<file path="config.mk">
export PLATFORM = asap7
export DESIGN_NAME = branch_target_predictor_flat
export DESIGN_NICKNAME = d
export VERILOG_FILES = /design/src/rtl/bp_pkg.sv /design/src/rtl/branch_target_predictor_if.sv /design/src/rtl/bp_sat_ctr2.sv /design/src/rtl/branch_target_predictor.sv /design/src/flat_wrapper.sv
export SDC_FILE = /design/constraint.sdc
export NUM_CORES = 1
export LEC_CHECK = 0
export BUFFER_PORTS_ARGS = -buffer_cell BUFx3_ASAP7_75t_R
export CORE_MARGIN = 3
export CORE_UTILIZATION = 68
export CORNER = TC
export DETAILED_ROUTE_END_ITERATION = 10
export PLACE_DENSITY = 0.88
export SETUP_SLACK_MARGIN = 40.0
export SYNTH_ARGS = -nofsm -noshare
export SYNTH_HDL_FRONTEND = slang
export SYNTH_HIERARCHICAL = 1
export SYNTH_MINIMUM_KEEP_SIZE = 0
export SYNTH_SLANG_ARGS = --single-unit
</file>
<file path="constraint.sdc">
# times in ps, capacitances in fF
create_clock -name clk -period 662 [get_ports clk]
set_input_delay 33.1 -clock clk [delete_from_list [all_inputs] [get_ports clk]]
set_output_delay 33.1 -clock clk [all_outputs]
set_load 1 [all_outputs]
</file>
<file path="src/rtl/bp_pkg.sv">
// Shared widths, counter encodings and BTB entry record
// for the branch target predictor.
package bp_pkg;

  localparam int IDX_BITS = 4;
  localparam int PC_W     = 16;
  localparam int TAG_W    = PC_W - IDX_BITS;
  localparam int DEPTH    = 1 << IDX_BITS;

  localparam logic [1:0] CTR_SNT = 2'b00;
  localparam logic [1:0] CTR_WNT = 2'b01;
  localparam logic [1:0] CTR_WT  = 2'b10;
  localparam logic [1:0] CTR_ST  = 2'b11;

  typedef logic [PC_W-1:0]     pc_t;
  typedef logic [IDX_BITS-1:0] idx_t;
  typedef logic [TAG_W-1:0]    tag_t;

  typedef struct packed {
    logic       valid;
    tag_t       tag;
    pc_t        target;
    logic [1:0] ctr;
  } bp_entry_t;

  function automatic idx_t pc_idx(input pc_t pc);
    return pc[IDX_BITS-1:0];
  endfunction

  function automatic tag_t pc_tag(input pc_t pc);
    return pc[PC_W-1:IDX_BITS];
  endfunction

endpackage

</file>
<file path="src/rtl/branch_target_predictor_if.sv">
// Fetch lookup and execute update bundle between the
// predictor and its neighbouring pipeline stages.
interface branch_target_predictor_if;
  import bp_pkg::*;

  pc_t  lookup_pc;
  pc_t  target_bp;
  logic target_en_bp;
  logic hit_bp;
  logic update_en;
  pc_t  update_pc;
  logic update_taken;
  pc_t  update_target;

  modport master (
    output lookup_pc,
    output update_en,
    output update_pc,
    output update_taken,
    output update_target,
    input  target_bp,
    input  target_en_bp,
    input  hit_bp
  );

  modport slave (
    input  lookup_pc,
    input  update_en,
    input  update_pc,
    input  update_taken,
    input  update_target,
    output target_bp,
    output target_en_bp,
    output hit_bp
  );

endinterface

</file>
<file path="src/rtl/bp_sat_ctr2.sv">
// Two-bit saturating direction counter, next-state only.
// Saturates at strong-NT and strong-T, never wraps.
module bp_sat_ctr2
  import bp_pkg::*;
(
  input  logic [1:0] i_ctr,
  input  logic       i_taken,
  output logic [1:0] o_ctr
);

  always_comb begin
    o_ctr = i_ctr;
    unique case (1'b1)
      (i_taken && i_ctr != CTR_ST):
        o_ctr = i_ctr + 2'd1;
      (!i_taken && i_ctr != CTR_SNT):
        o_ctr = i_ctr - 2'd1;
      default: ;
    endcase
  end

endmodule

</file>
<file path="src/rtl/branch_target_predictor.sv">
// Direct-mapped BTB with 2-bit counters; zero-latency lookup
// for fetch, single-cycle writeback from execute.
module branch_target_predictor
  import bp_pkg::*;
(
  input  logic                      clk,
  input  logic                      reset,
  branch_target_predictor_if.slave  bp
);

  bp_entry_t  r_tbl [DEPTH];

  idx_t       w_lk_idx;
  tag_t       w_lk_tag;
  bp_entry_t  w_lk_e;
  logic       w_lk_hit;

  idx_t       w_up_idx;
  tag_t       w_up_tag;
  bp_entry_t  w_up_e;
  logic       w_up_hit;
  logic [1:0] w_nxt_ctr;
  logic       w_up_wr;
  bp_entry_t  w_up_new;

  assign w_lk_idx = pc_idx(bp.lookup_pc);
  assign w_lk_tag = pc_tag(bp.lookup_pc);
  assign w_lk_e   = r_tbl[w_lk_idx];
  assign w_lk_hit = w_lk_e.valid
                 && (w_lk_e.tag == w_lk_tag);

  // Lookup sees only registered state: no update bypass.
  assign bp.hit_bp       = w_lk_hit;
  assign bp.target_en_bp = w_lk_hit && w_lk_e.ctr[1];
  assign bp.target_bp    = bp.target_en_bp
                         ? w_lk_e.target : '0;

  assign w_up_idx = pc_idx(bp.update_pc);
  assign w_up_tag = pc_tag(bp.update_pc);
  assign w_up_e   = r_tbl[w_up_idx];
  assign w_up_hit = w_up_e.valid
                 && (w_up_e.tag == w_up_tag);

  bp_sat_ctr2 u_ctr (
    .i_ctr   (w_up_e.ctr),
    .i_taken (bp.update_taken),
    .o_ctr   (w_nxt_ctr)
  );

  always_comb begin
    w_up_wr  = 1'b0;
    w_up_new = w_up_e;
    unique case (1'b1)
      (bp.update_en && w_up_hit): begin
        w_up_wr      = 1'b1;
        w_up_new.ctr = w_nxt_ctr;
        if (bp.update_taken)
          w_up_new.target = bp.update_target;
      end
      (bp.update_en && !w_up_hit
        && bp.update_taken): begin
        w_up_wr         = 1'b1;
        w_up_new.valid  = 1'b1;
        w_up_new.tag    = w_up_tag;
        w_up_new.target = bp.update_target;
        w_up_new.ctr    = CTR_WT;
      end
      default: ;
    endcase
  end

  always_ff @(posedge clk) begin
    if (!reset) begin
      for (int i = 0; i < DEPTH; i++) begin
        r_tbl[i].valid  <= 1'b0;
        r_tbl[i].tag    <= '0;
        r_tbl[i].target <= '0;
        r_tbl[i].ctr    <= CTR_WNT;
      end
    end else if (w_up_wr) begin
      r_tbl[w_up_idx] <= w_up_new;
    end
  end

endmodule

</file>
<file path="src/flat_wrapper.sv">
// flat-port wrapper written by rule: the top's interface ports become plain ports
module branch_target_predictor_flat import bp_pkg::*;
  (clk, reset, bp_lookup_pc, bp_update_en, bp_update_pc, bp_update_taken, bp_update_target, bp_target_bp, bp_target_en_bp, bp_hit_bp);
  branch_target_predictor_if bp_i ();
  input  logic clk;
  input  logic reset;
  input wire logic [$bits(bp_i.lookup_pc)-1:0] bp_lookup_pc;
  input wire logic [$bits(bp_i.update_en)-1:0] bp_update_en;
  input wire logic [$bits(bp_i.update_pc)-1:0] bp_update_pc;
  input wire logic [$bits(bp_i.update_taken)-1:0] bp_update_taken;
  input wire logic [$bits(bp_i.update_target)-1:0] bp_update_target;
  output wire logic [$bits(bp_i.target_bp)-1:0] bp_target_bp;
  output wire logic [$bits(bp_i.target_en_bp)-1:0] bp_target_en_bp;
  output wire logic [$bits(bp_i.hit_bp)-1:0] bp_hit_bp;
  assign bp_i.lookup_pc = bp_lookup_pc;
  assign bp_i.update_en = bp_update_en;
  assign bp_i.update_pc = bp_update_pc;
  assign bp_i.update_taken = bp_update_taken;
  assign bp_i.update_target = bp_update_target;
  assign bp_target_bp = bp_i.target_bp;
  assign bp_target_en_bp = bp_i.target_en_bp;
  assign bp_hit_bp = bp_i.hit_bp;
  branch_target_predictor u_core (.clk(clk), .reset(reset), .bp(bp_i));
endmodule
</file>
# [Word level (Yosys, flattened, before mapping)]
# Memories as Yosys holds them, arrays and structs flattened.
# Cells that the tools add are included.
[totals] output_inout_bits=18 n_memories=1 reg_bits=0 mem_bits_ro=0 in_bits=52 latchBits=0 mem_bits_rw=496
[op_classes] bitwise_logic=0 n_mux=13 n_eq_ne=3 order_cmp=0 reduce_logical=13 div_mod_pow=0 multipliers=0 n_addsub=2 shift=0
[mem_list] memory="u_core.r_tbl" depth=16 word_bits=31 rd=2 rd_clocked_by_memory_dff=0 write_ports=16 line="branch_target_predictor.sv:11" source="bp_entry_t r_tbl [DEPTH];"
[ops] operator="$pmux W18 S2" n=1
[ops] operator="$mux W16" n=2
[ops] operator="$mux W31" n=1
[ops] operator="$reduce_or A31 Y1" n=1
[ops] operator="$eq A12 B12 Y1" n=2
[ops] operator="$mux W13" n=1
[ops] operator="$logic_and A1 B1 Y1" n=8
[ops] operator="$mux W1" n=6
[ops] operator="$mux W4" n=1
[ops] operator="$pmux W2 S2" n=1
[ops] operator="$add A2 B1 Y2 const B" n=1
[ops] operator="$logic_not A1 Y1" n=2
[ops] operator="$ne A2 B2 Y1 const B" n=1
[ops] operator="$reduce_bool A2 Y1" n=1
[ops] operator="$reduce_or A2 Y1" n=1
[ops] operator="$sub A2 B1 Y2 const B" n=1

# [Longest topological paths before layout]
# Gate-level depths: netlist of the first run.
# An unclocked memory read counts as a cell.
[logic_depth] ltp_word=13 mapped_depth=16 ltp_nobuf=10

# [Hierarchy]
# Netlist of the first run, hierarchy kept.
[modules_own_cells] mod="branch_target_predictor" area_each_um2=451.761 n_inst=1 cells_per_inst=3967
[modules_own_cells] mod="bp_sat_ctr2" area_each_um2=0.321 n_inst=1 cells_per_inst=3

# [Worst setup path before layout of the first run]
# Ideal clock, no wire load.
[synth_path] kind="input to register" startpoint="input port bp_update_pc[1]" endpoint="memory u_core/r_tbl[0][27] (netlist bit)" setup_time_ps=18.2 slack_ps=182.2 arrival_ps=461.6 t_required_ps=643.8 stages=15 path_cell_list="BUFx6f BUFx6f NAND2x1 OA21x2 AOI211x1 OA21x2 OR5x1 OR5x1 OR4x1 BUFx6f NAND2x2 BUFx6f AND4x2 BUFx6f AO21x2"
[synth_lines] item="start: declaration" line="flat_wrapper.sv:9" source="input wire logic [$bits(bp_i.update_pc)-1:0] bp_update_pc;"
[synth_lines] item="end: declaration" line="branch_target_predictor.sv:11"

# [Final worst setup path of the first run]
[layout_path] startpoint="input port bp_lookup_pc[1]" endpoint="output port bp_target_bp[6]"
[layout_between] elab_chain_cells=5
[layout_lines] item="start: declaration" line="flat_wrapper.sv:7" source="input wire logic [$bits(bp_i.lookup_pc)-1:0] bp_lookup_pc;"
[layout_lines] item="$mem_v2 Z16 W31 *"
[layout_lines] item="$eq A12 B12 Y1" line="branch_target_predictor.sv:30" source="&& (w_lk_e.tag == w_lk_tag);"
[layout_lines] item="$logic_and A1 B1 Y1" line="branch_target_predictor.sv:30"
[layout_lines] item="$logic_and A1 B1 Y1" line="branch_target_predictor.sv:34" source="assign bp.target_en_bp = w_lk_hit && w_lk_e.ctr[1];"
[layout_lines] item="$mux W16 *" line="branch_target_predictor.sv:36" source="? w_lk_e.target : '0;"
[layout_lines] item="end: declaration" line="flat_wrapper.sv:12" source="output wire logic [$bits(bp_i.target_bp)-1:0] bp_target_bp;"
# Every way passes the cells marked *; elsewhere a longest branch is shown, timed or not.

==> results of run 1 <==
## stage by stage
stage	cells	area, µm²	hold slack [ps]	power (W)
floorplan	3970	452	57.5	0.00119
global placement	3988	444	59.1	0.00123
detailed placement	3988	444	59.8	0.00123
CTS	4040	456	0.542	0.00186
global route	4041	457	0.944	0.00190
finish	4041	457	4.84	0.00188
## layer usage
metal	vias up	wire length, µm	global-route usage [%]
M7	-	0	0
M6	0	23	0
M5	24	556	3.51
M4	462	2840	5.94
M3	4429	6040	29.0
M2	19489	3470	31.7
M1	13308	-	-
## area by class of cell
class / instances / area share (%)
clock inverters: 6 / 0.160
repair buffers: 183 / 4.03
multi-input cells: 2575 / 55.4
well taps: 236 / 1.51
clock buffers: 41 / 2.39
flip-flops and latches: 496 / 31.7
inverters: 504 / 4.84
## cell families after synthesis
group,share of synthesized area [%]
AOI/OAI and AO/OA,28.1
xor gates and xnor gates,0.284
adders and majority gates,0.0581
buffers and inverters,12.1
DFF,32.0
and+or+nand+nor,27.5
## worst paths after layout
path / startpoint / to / slack, ps
worst max-delay path: bp_lookup_pc[1] / bp_target_bp[6] / 43
worst min-delay path: bp_update_pc[15] / u_core/r_tbl[11][29]$_SDFFCE_PN0P_ / 5
worst max register to register: u_core/r_tbl[7][26]$_SDFFCE_PN0P_ / u_core/r_tbl[0][28]$_SDFFCE_PN0P_ / 83
worst min register to register: u_core/r_tbl[11][30]$_SDFFCE_PN0P_ / u_core/r_tbl[11][30]$_SDFFCE_PN0P_ / 60
## power by group
part | switching, W | total, W | internal [W] | leakage [nW]
Clock | 0.000321 | 0.000671 | 0.000349 | 17.5
Combinational | 0.000185 | 0.000306 | 0.000121 | 323
Sequential | 0.00000449 | 0.000901 | 0.000897 | 108
## what timing repair did
action | 4_1_cts | 5_1_grt
hold buffers | 5 | 0
setup buffers | 0 | 0
endpoints found under the hold margin | 52 | 0
endpoints found under the setup margin | 0 | 0
resized for setup | 0 | 0
## cells in the mapped netlist (12+ instances only)
| library cell | number |
|---|---|
| BUFx2 | 306 |
| OR4x1 | 27 |
| BUFx3 | 50 |
| OA21x2 | 81 |
| AND2x2 | 32 |
| BUFx6f | 37 |
| AND3x1 | 553 |
| AO22x1 | 42 |
| NOR2x1 | 33 |
| AND4x1 | 16 |
| AO21x2 | 310 |
| NAND3x1 | 19 |
| OA211x2 | 422 |
| AND5x1 | 14 |
| OAI21x1 | 25 |
| AO21x1 | 261 |
| DFFHQNx1 | 496 |
| NAND2x1 | 439 |
| OR2x2 | 12 |
| OR3x1 | 219 |
| AOI211x1 | 14 |
| INVx1 | 502 |
## worst max-delay path: stages
cell and delay [ps]:
BUFx3 25, BUFx6f 46, OA211x2 83, OR3x1 32
AO21x1 35, AOI21x1 15, OA211x2 27, AND5x1 43
AND5x1 60, OA21x2 68, OA21x2 40, BUFx3 20
==> impl_metrics.py, run 1 <==
metrics = {
    "layout": {
        "register_area_um2": 145,
        "multi_input_area_um2": 253,
        "nets": 3839,
        "drive_gt1_share_pct": 29.5,
        "final_cell_mix": "553 x AND3x1, 500 x INVx1, 496 x DFFHQNx1, 439 x NAND2x1, 422 x OA211x2",
        "num-fill-cells": 3589,
        "largest_reg_flops": 496,
        "final_common_cell": "AND3x1",
        "top_register": "u_core/r_tbl",
        "diodes": 0,
        "fin_util_pct": 69.8,
        "area_delta_synth_final_pct": 0.993,
        "top_regs": "u_core/r_tbl x496",
    },
    "worst_setup_path": {
        "startpoint_type": "input port",
        "critPathCaptureType": "output pin",
        "crit_arrival_ps": 586,
        "required_ps": 629,
        "crit_type": "input port to output pin",
        "reg2regPathDepth": 12,
        "critPathMaxFanout": 83,
    },
    "sta": {
        "rsz0062_at_grt": "false",
        "setup_viol": 0,
        "tightest_slew_ps": 518,
        "report.final.slew_viol_count": 141,
        "fin_crit_ps": 619,
        "finalClockSkew_ps": 12.8,
        "relSlewSlack_pct": -61.9,
        "finalCritPeriodShare_pct": 93.5,
        "finalSetupTns_ps": 0,
        "finalHoldViolCount": 0,
        "fin_ws_ps": 43.2,
        "timing.fmax_mhz": 1620,
    },
    "placed_design": {
        "gp_congestion": 0.625,
        "port_buffers": 69,
        "hpwl_um": 8100,
        "place_ws_ps": 34.4,
    },
    "synth": {
        "ys_top_cells_by_area": "DFFHQNx1 32%, OA211x2 11%, AND3x1 11%",
        "async_flop_share_pct": 0,
        "yosys.area.top_type": "DFFHQNx1",
        "syn_inst": 3970,
        "synth_nets": 4022,
        "ys.flop_type": "DFFHQNx1",
        "synth_top_area_share_pct": 32.0,
        "ys_ff_latch": 496,
        "avgSynthCellArea_um2": 0.114,
        "ys_seq_area_share_pct": 32.0,
        "yosys_warnings": 34,
        "synthDistinctLibCells": 42,
        "mappedNetlistArea_um2": 452,
    },
    "power": {
        "p_per_area_nw_per_um2": 4110,
        "worst_ir_drop_vdd_uv": 2340,
        "power.leakage_nw": 449,
    },
    "floorplanning": {
        "dieArea_um2": 1010,
        "start_util_pct": 69.2,
        "fp.dieW_um": 31.8,
        "core_um2": 654,
        "io_pins": 70,
        "die_h_um": 31.8,
        "rows": 94,
    },
    "routing": {
        "drt_wl_total_um": 12900,
        "ant_nets": 0,
        "drtPass1Iterations": 5,
        "drc_errors": 0,
        "via_per_inst": 9.33,
        "wl_per_cell_um": 3.20,
        "drtIter0Drc": 1344,
        "num_vias": 37712,
    },
    "clock_tree": {
        "cts_buffer_depth": 3,
        "clkTransAtPathRegs_ps": 19,
        "htree_levels": 1,
        "cts_made_buffers": 27,
        "root_buffer": "BUFx8",
        "clock-sinks": 496,
        "worstSkewPairLatency_ps": 103,
        "cts_tree": "built",
    },
    "global_routing": {
        "grt_max_degree": 192,
        "overflow": 0,
        "grt_pass1_vias": 31652,
        "grt_pass1_wl_um": 18400,
        "grt_util_all_layers_pct": 14.4,
    },
    "status": {
        "violations": "max-slew violations",
        "status": "complete, but fails checks",
    },
    "job": {
        "drv_cap": 0,
    },
    "min_path": {
        "holdPathStages": 3,
        "hp-class": "input port to register",
    },
}
Note: power is estimated with default switching activity, not from simulation.
==> run 2: changes to the inputs <==
==> constraint.sdc (replaced) <==
# times in ps, capacitances in fF
create_clock -name clk -period 662 [get_ports clk]
set_input_delay 33.1 -clock clk [delete_from_list [all_inputs] [get_ports clk]]
set_output_delay 33.1 -clock clk [all_outputs]
set_load 0.5 [all_outputs]
==> run 2 against run 1 <==
  * Sequential cell count unchanged
  * The run still ends with max-slew violations unresolved
  * Final cell count is essentially flat
  * First-iteration DRC count shrank 3.6%
  * Hold slack better by 0.40 ps
  * Sequential power is essentially flat
  * Cell area up 0.16%
  * Core utilization increased by 0.11 points
  * Clock power up 1%
  * Total power is 0.40% higher
  * Non-clock buffer count grew 3
==> impl_metrics.py, run 2 (synthesis gave the netlist of run 1 again) <==
metrics = {
    "status": {
        "status": "complete, but fails checks",
        "violations": "max-slew violations",
    },
    "routing": {
        "drt_wl_total_um": 12900,
        "drtPass1Iterations": 5,
        "drtIter0Drc": 1295,
        "num_vias": 37788,
        "ant_nets": 0,
        "via_per_inst": 9.35,
        "wl_per_cell_um": 3.18,
        "drc_errors": 0,
    },
    "sta": {
        "rsz0062_at_grt": "false",
        "tightest_slew_ps": 442,
        "finalHoldViolCount": 0,
        "relSlewSlack_pct": -38.2,
        "finalCritPeriodShare_pct": 92.4,
        "finalClockSkew_ps": 12.8,
        "timing.fmax_mhz": 1640,
        "finalSetupTns_ps": 0,
        "fin_crit_ps": 611,
        "setup_viol": 0,
        "report.final.slew_viol_count": 115,
        "fin_ws_ps": 50.5,
    },
    "worst_setup_path": {
        "cpPeakStageDelay_ps": 81,
        "path_cells": "BUFx3, BUFx6f, OA211x2, OR3x1, AO21x1, AOI21x1, OA211x2, AND5x1, AND5x1, OA21x2, OA21x2, BUFx3",
        "startpoint_type": "input port",
        "critPathMaxFanout": 83,
        "r2r_slack_ps": 88,
        "critPathBufInv": 3,
        "crit_type": "input port to output pin",
        "cpMaxStageDelayCell": "OA211x2",
        "critPathCaptureType": "output pin",
        "path_delay_family": "compound AO/OA/AOI/OAI gates",
        "required_ps": 629,
        "crit_arrival_ps": 578,
    },
    "clock_tree": {
        "worstSkewPairLatency_ps": 104,
        "cts_made_buffers": 27,
        "cts_setup_buffers": 0,
        "root_buffer": "BUFx8",
        "cts_buffer_depth": 3,
        "clkTransAtPathRegs_ps": 19,
        "clock-sinks": 496,
        "cts_tree": "built",
        "htree_levels": 1,
    },
    "layout": {
        "top_register": "u_core/r_tbl",
        "final_cell_mix": "553 x AND3x1, 500 x INVx1, 496 x DFFHQNx1, 439 x NAND2x1, 422 x OA211x2",
        "fin_area_um2": 457,
        "final_common_cell": "AND3x1",
        "drive_gt1_share_pct": 29.6,
        "largest_reg_flops": 496,
        "nets": 3842,
        "diodes": 0,
        "area_delta_synth_final_pct": 1.16,
        "top_regs": "u_core/r_tbl x496",
    },
    "placed_design": {
        "gp_congestion": 0.621,
        "hpwl_um": 8090,
        "place_ws_ps": 30.0,
        "port_buffers": 69,
        "placed_cell_area_um2": 444,
    },
    "global_routing": {
        "grt_util_all_layers_pct": 14.3,
        "grt_pass1_wl_um": 18300,
        "grt_max_degree": 192,
        "overflow": 0,
        "grt_pass1_vias": 31405,
    },
    "min_path": {
        "hp-class": "input port to register",
    },
    "floorplanning": {
        "io_pins": 70,
        "die_h_um": 31.8,
        "rows": 94,
        "fp.dieW_um": 31.8,
        "start_util_pct": 69.2,
        "core_um2": 654,
        "dieArea_um2": 1010,
    },
    "power": {
        "p_int_w": 0.00137,
        "power.switching_w": 0.000511,
        "power.leakage_nw": 450,
        "switching_share_pct": 27.1,
        "seqPwrFrac_pct": 47.8,
        "p_per_area_nw_per_um2": 4120,
        "worst_ir_drop_vdd_uv": 2970,
        "p_clk_share_pct": 35.9,
        "combPwrFrac_pct": 16.3,
    },
    "job": {
        "drv_cap": 0,
    },
}
==> run 2: cell types whose count changed in the layout (fill, tap and decap cells not counted), sizes merged <==
cell,delta
BUF,+2
==> run 2: final cells by class <==
type                    instances  area (µm²)
clock inverters                 6       0.714
fillers                      3459         196
inverters                     504        22.1
clock buffers                  40        11.1
flip-flops and latches        496         145
multi-input cells            2575         253
well taps                     236        6.88
repair buffers                186        19.0
==> run 2: power by group through the flow <==
stage | registers (W) | logic, W | clock network, W
5_1_grt | 0.000900 | 0.000312 | 0.000693
3_3_place_gp | 0.000934 | 0.000293 | 0
4_1_cts | 0.000904 | 0.000296 | 0.000670
6_report | 0.000901 | 0.000307 | 0.000678
2_1_floorplan | 0.000934 | 0.000259 | 0
3_5_place_dp | 0.000934 | 0.000294 | 0
==> run 2: stage by stage <==
step                      power, W  hold WS, ps  utilization, %  instances
after global placement     0.00123         59.0            68.0       3989
after floorplan            0.00119         57.5               -       3970
after detailed placement   0.00123         59.6            68.0       3989
after global routing       0.00191         1.31            70.0       4043
after CTS                  0.00187        0.972            69.8       4041
final                      0.00189         5.24            70.0       4043
==> run 2: timing repair <==
| action | 4_1_cts | 5_1_grt |
|---|---|---|
| hold buffers | 6 | 0 |
| hold endpoints to repair | 34 | 0 |
| gates resized for setup | 0 | 0 |
| setup endpoints to repair | 0 | 0 |
==> run 2: worst min-delay path, delay by kind of cell <==
family | cells | cell delay (ps)
AOI/OAI and AO/OA | 2 | 72
buffers and inverters | 1 | 14
==> run 2: worst paths after layout <==
check | start | end | cells past startpoint
worst max-delay path | bp_lookup_pc[1] | bp_target_bp[7] | 12
worst min-delay path | bp_update_target[9] | u_core/r_tbl[15][11]$_SDFFCE_PN0P_ | 3
worst max register to register | u_core/r_tbl[3][26]$_SDFFCE_PN0P_ | u_core/r_tbl[0][13]$_SDFFCE_PN0P_ | 12
worst min register to register | u_core/r_tbl[7][30]$_SDFFCE_PN0P_ | u_core/r_tbl[7][30]$_SDFFCE_PN0P_ | 1
==> run 2: layer usage <==
metal | GRT usage (%) | up-vias | wire length (µm)
M1 | - | 13313 | -
M2 | 32.4 | 19582 | 3490
M3 | 28.6 | 4439 | 5950
M4 | 5.24 | 444 | 2860
M5 | 3.47 | 10 | 549
M6 | 0 | 0 | 13
M7 | 0 | - | 0
==> run 3: changes to the inputs <==
--- a/config.mk
+++ b/config.mk
@@ -7,10 +7,10 @@
 export LEC_CHECK = 0
 export BUFFER_PORTS_ARGS = -buffer_cell BUFx3_ASAP7_75t_R
 export CORE_MARGIN = 3
-export CORE_UTILIZATION = 68
+export CORE_UTILIZATION = 57
 export CORNER = TC
 export DETAILED_ROUTE_END_ITERATION = 10
-export PLACE_DENSITY = 0.88
+export PLACE_DENSITY = 0.79
 export SETUP_SLACK_MARGIN = 40.0
 export SYNTH_ARGS = -nofsm -noshare
 export SYNTH_HDL_FRONTEND = slang
==> constraint.sdc (replaced) <==
# times in ps, capacitances in fF
create_clock -name clk -period 510 [get_ports clk]
set_input_delay 25.5 -clock clk [delete_from_list [all_inputs] [get_ports clk]]
set_output_delay 25.5 -clock clk [all_outputs]
set_load 0.5 [all_outputs]
==> run 3 against run 2 <==
  * The run ends with max-slew violations, negative setup slack unresolved
  * Setup slack worse by 160 ps
  * Critical endpoint is now bp_target_bp[4]
  * Sequential cell count unchanged
  * Highest routed layer unchanged
  * Global-route usage down 0.11 points
==> impl_metrics.py, run 3 (synthesis gave the netlist of run 1 again) <==
metrics = {
    "status": {
        "status": "complete, but fails checks",
        "violations": "max-slew violations, negative setup slack",
    },
    "layout": {
        "final_cell_mix": "551 x AND3x1, 499 x INVx1, 496 x DFFHQNx1, 438 x NAND2x1, 422 x OA211x2",
        "drive_gt1_share_pct": 35.3,
        "register_area_um2": 145,
        "diodes": 0,
        "num-fill-cells": 4026,
        "largest_reg_flops": 496,
        "final_common_cell": "AND3x1",
        "top_regs": "u_core/r_tbl x496",
        "top_register": "u_core/r_tbl",
        "area_delta_synth_final_pct": 9.79,
        "fin_area_um2": 496,
        "nets": 4125,
        "multi_input_area_um2": 255,
        "layoutNonFillerInstCount": 4351,
    },
    "min_path": {
        "hp-class": "input port to register",
        "hold_start": "bp_update_target[3]",
    },
    "sta": {
        "rsz0062_at_grt": "true",
        "tightest_slew_ps": 615,
        "report.final.slew_viol_count": 120,
        "timing.fmax_mhz": 1620,
        "finalClockSkew_ps": 14.8,
        "setup_viol": 486,
        "finalSetupTns_ps": -11919,
        "fin_crit_ps": 618,
        "finalHoldViolCount": 0,
        "fin_ws_ps": -108,
        "finalCritPeriodShare_pct": 121,
        "relSlewSlack_pct": -92.3,
    },
    "routing": {
        "drtIter0Drc": 1466,
        "dr_wl_m3_um": 6810,
        "m2_length_um": 4220,
        "drtPass1Iterations": 4,
        "drc_errors": 0,
        "wl_per_cell_um": 3.40,
        "via_per_inst": 9.19,
        "dr_wl_m4_um": 3090,
        "routed.top_layer": "M6",
        "drt_wl_total_um": 14800,
        "ant_nets": 0,
        "num_vias": 39998,
    },
    "floorplanning": {
        "dieArea_um2": 1170,
        "die_h_um": 34.2,
        "core_um2": 782,
        "fp.dieW_um": 34.2,
        "rows": 103,
        "io_pins": 70,
        "start_util_pct": 57.8,
    },
    "worst_setup_path": {
        "required_ps": 485,
        "crit_arrival_ps": 592,
        "critPathMaxFanout": 147,
        "startpoint_type": "input port",
        "critPathCaptureType": "output pin",
        "worstReg2RegStart": "u_core/r_tbl[7][26]$_SDFFCE_PN0P_",
        "crit_type": "input port to output pin",
        "cp-startpoint": "bp_lookup_pc[0]",
    },
    "job": {
        "drv_cap": 0,
    },
    "power": {
        "power.leakage_nw": 534,
        "p_per_area_nw_per_um2": 5070,
        "worst_ir_drop_vdd_uv": 3260,
    },
    "clock_tree": {
        "worstSkewPairLatency_ps": 106,
        "clock-sinks": 496,
        "cts_made_buffers": 28,
        "cts_tree": "built",
        "clkTransAtPathRegs_ps": 18,
        "htree_levels": 1,
        "cts_buffer_depth": 3,
        "root_buffer": "BUFx8",
    },
    "placed_design": {
        "port_buffers": 69,
        "hpwl_um": 8790,
        "placed_cells": 4165,
        "gp_congestion": 0.636,
        "placed_cell_area_um2": 464,
    },
    "global_routing": {
        "grt_max_degree": 162,
        "overflow": 0,
        "grt_pass1_vias": 33127,
        "grt_util_all_layers_pct": 14.2,
        "grt_pass1_wl_um": 20500,
    },
}
-- run 3: cell count changes in the layout (fill, tap and decap cells not counted), sizes merged --
| cell | before | now |
|---|---|---|
| BUF | 226 | 503 |
| CKINVDC | 1 | 0 |
| INV | 509 | 511 |
| NAND2 | 440 | 441 |
| OA21 | 81 | 86 |
| OA31 | 1 | 2 |
| OR2 | 12 | 13 |
-- run 3: timing repair --
item | CTS | global route
setup buffers | 31 | 13
hold buffers | 23 | 0
pin swaps | 150 | 68
endpoints found under the setup margin | 501 | 514
cloned | 54 | 15
gates resized for setup | 218 | 48
hold endpoints to repair | 301 | 0
-- run 3: final timing paths --
| kind | cells past startpoint | slack (ps) | endpoint |
|---|---|---|---|
| worst min-delay path | 5 | 6 | u_core/r_tbl[6][5]$_SDFFCE_PN0P_ |
| worst max register to register | 15 | -37 | u_core/r_tbl[0][3]$_SDFFCE_PN0P_ |
| worst max-delay path | 9 | -108 | bp_target_bp[4] |
| worst min register to register | 1 | 60 | u_core/r_tbl[3][30]$_SDFFCE_PN0P_ |
-- run 3: worst max-delay path, stage by stage --
cell and delay [ps]:
BUFx12 26, BUFx6f 30, BUFx6f 41, BUFx24 39, OA211x2 128, OR3x1 32
AND3x1 22, OA21x2 27, BUFx6f 17
-- run 3: report_power, final --
part           leakage (nW)  internal, W  switching (W)
clock network          17.7     0.000457       0.000435
logic                   408     0.000196       0.000259
registers               108      0.00116     0.00000584
-- run 3: stage by stage --
step / setup slack [ps] / util [%] / power (W) / hold slack, ps
global placement: -4.98 / 59.3 / 0.00163 / 58.8
finish: -108 / 63.4 / 0.00252 / 5.98
global route: -62.4 / 63.4 / 0.00254 / 1.45
detailed placement: -11.3 / 59.3 / 0.00163 / 59.5
floorplan: 40.5 / - / 0.00155 / 57.5
CTS: -50.6 / 62.8 / 0.00248 / 2.17
-- run 3: layout make-up --
| type | instances | area share, % |
|---|---|---|
| clock buffer | 43 | 2.22 |
| clock inverter | 7 | 0.132 |
| inverter | 504 | 4.46 |
| multi-input combinational | 2583 | 51.4 |
| sequential | 496 | 29.1 |
| tap | 258 | 1.52 |
| timing repair buffer | 460 | 11.1 |
-- run 3: per-layer routing --
layer | global-route usage, % | vias to the layer above
M3 | 28.2 | 4770
M2 | 31.9 | 20825
M7 | 0 | -
M5 | 3.95 | 10
M6 | 0 | 0
M4 | 5.13 | 496
M1 | - | 13897
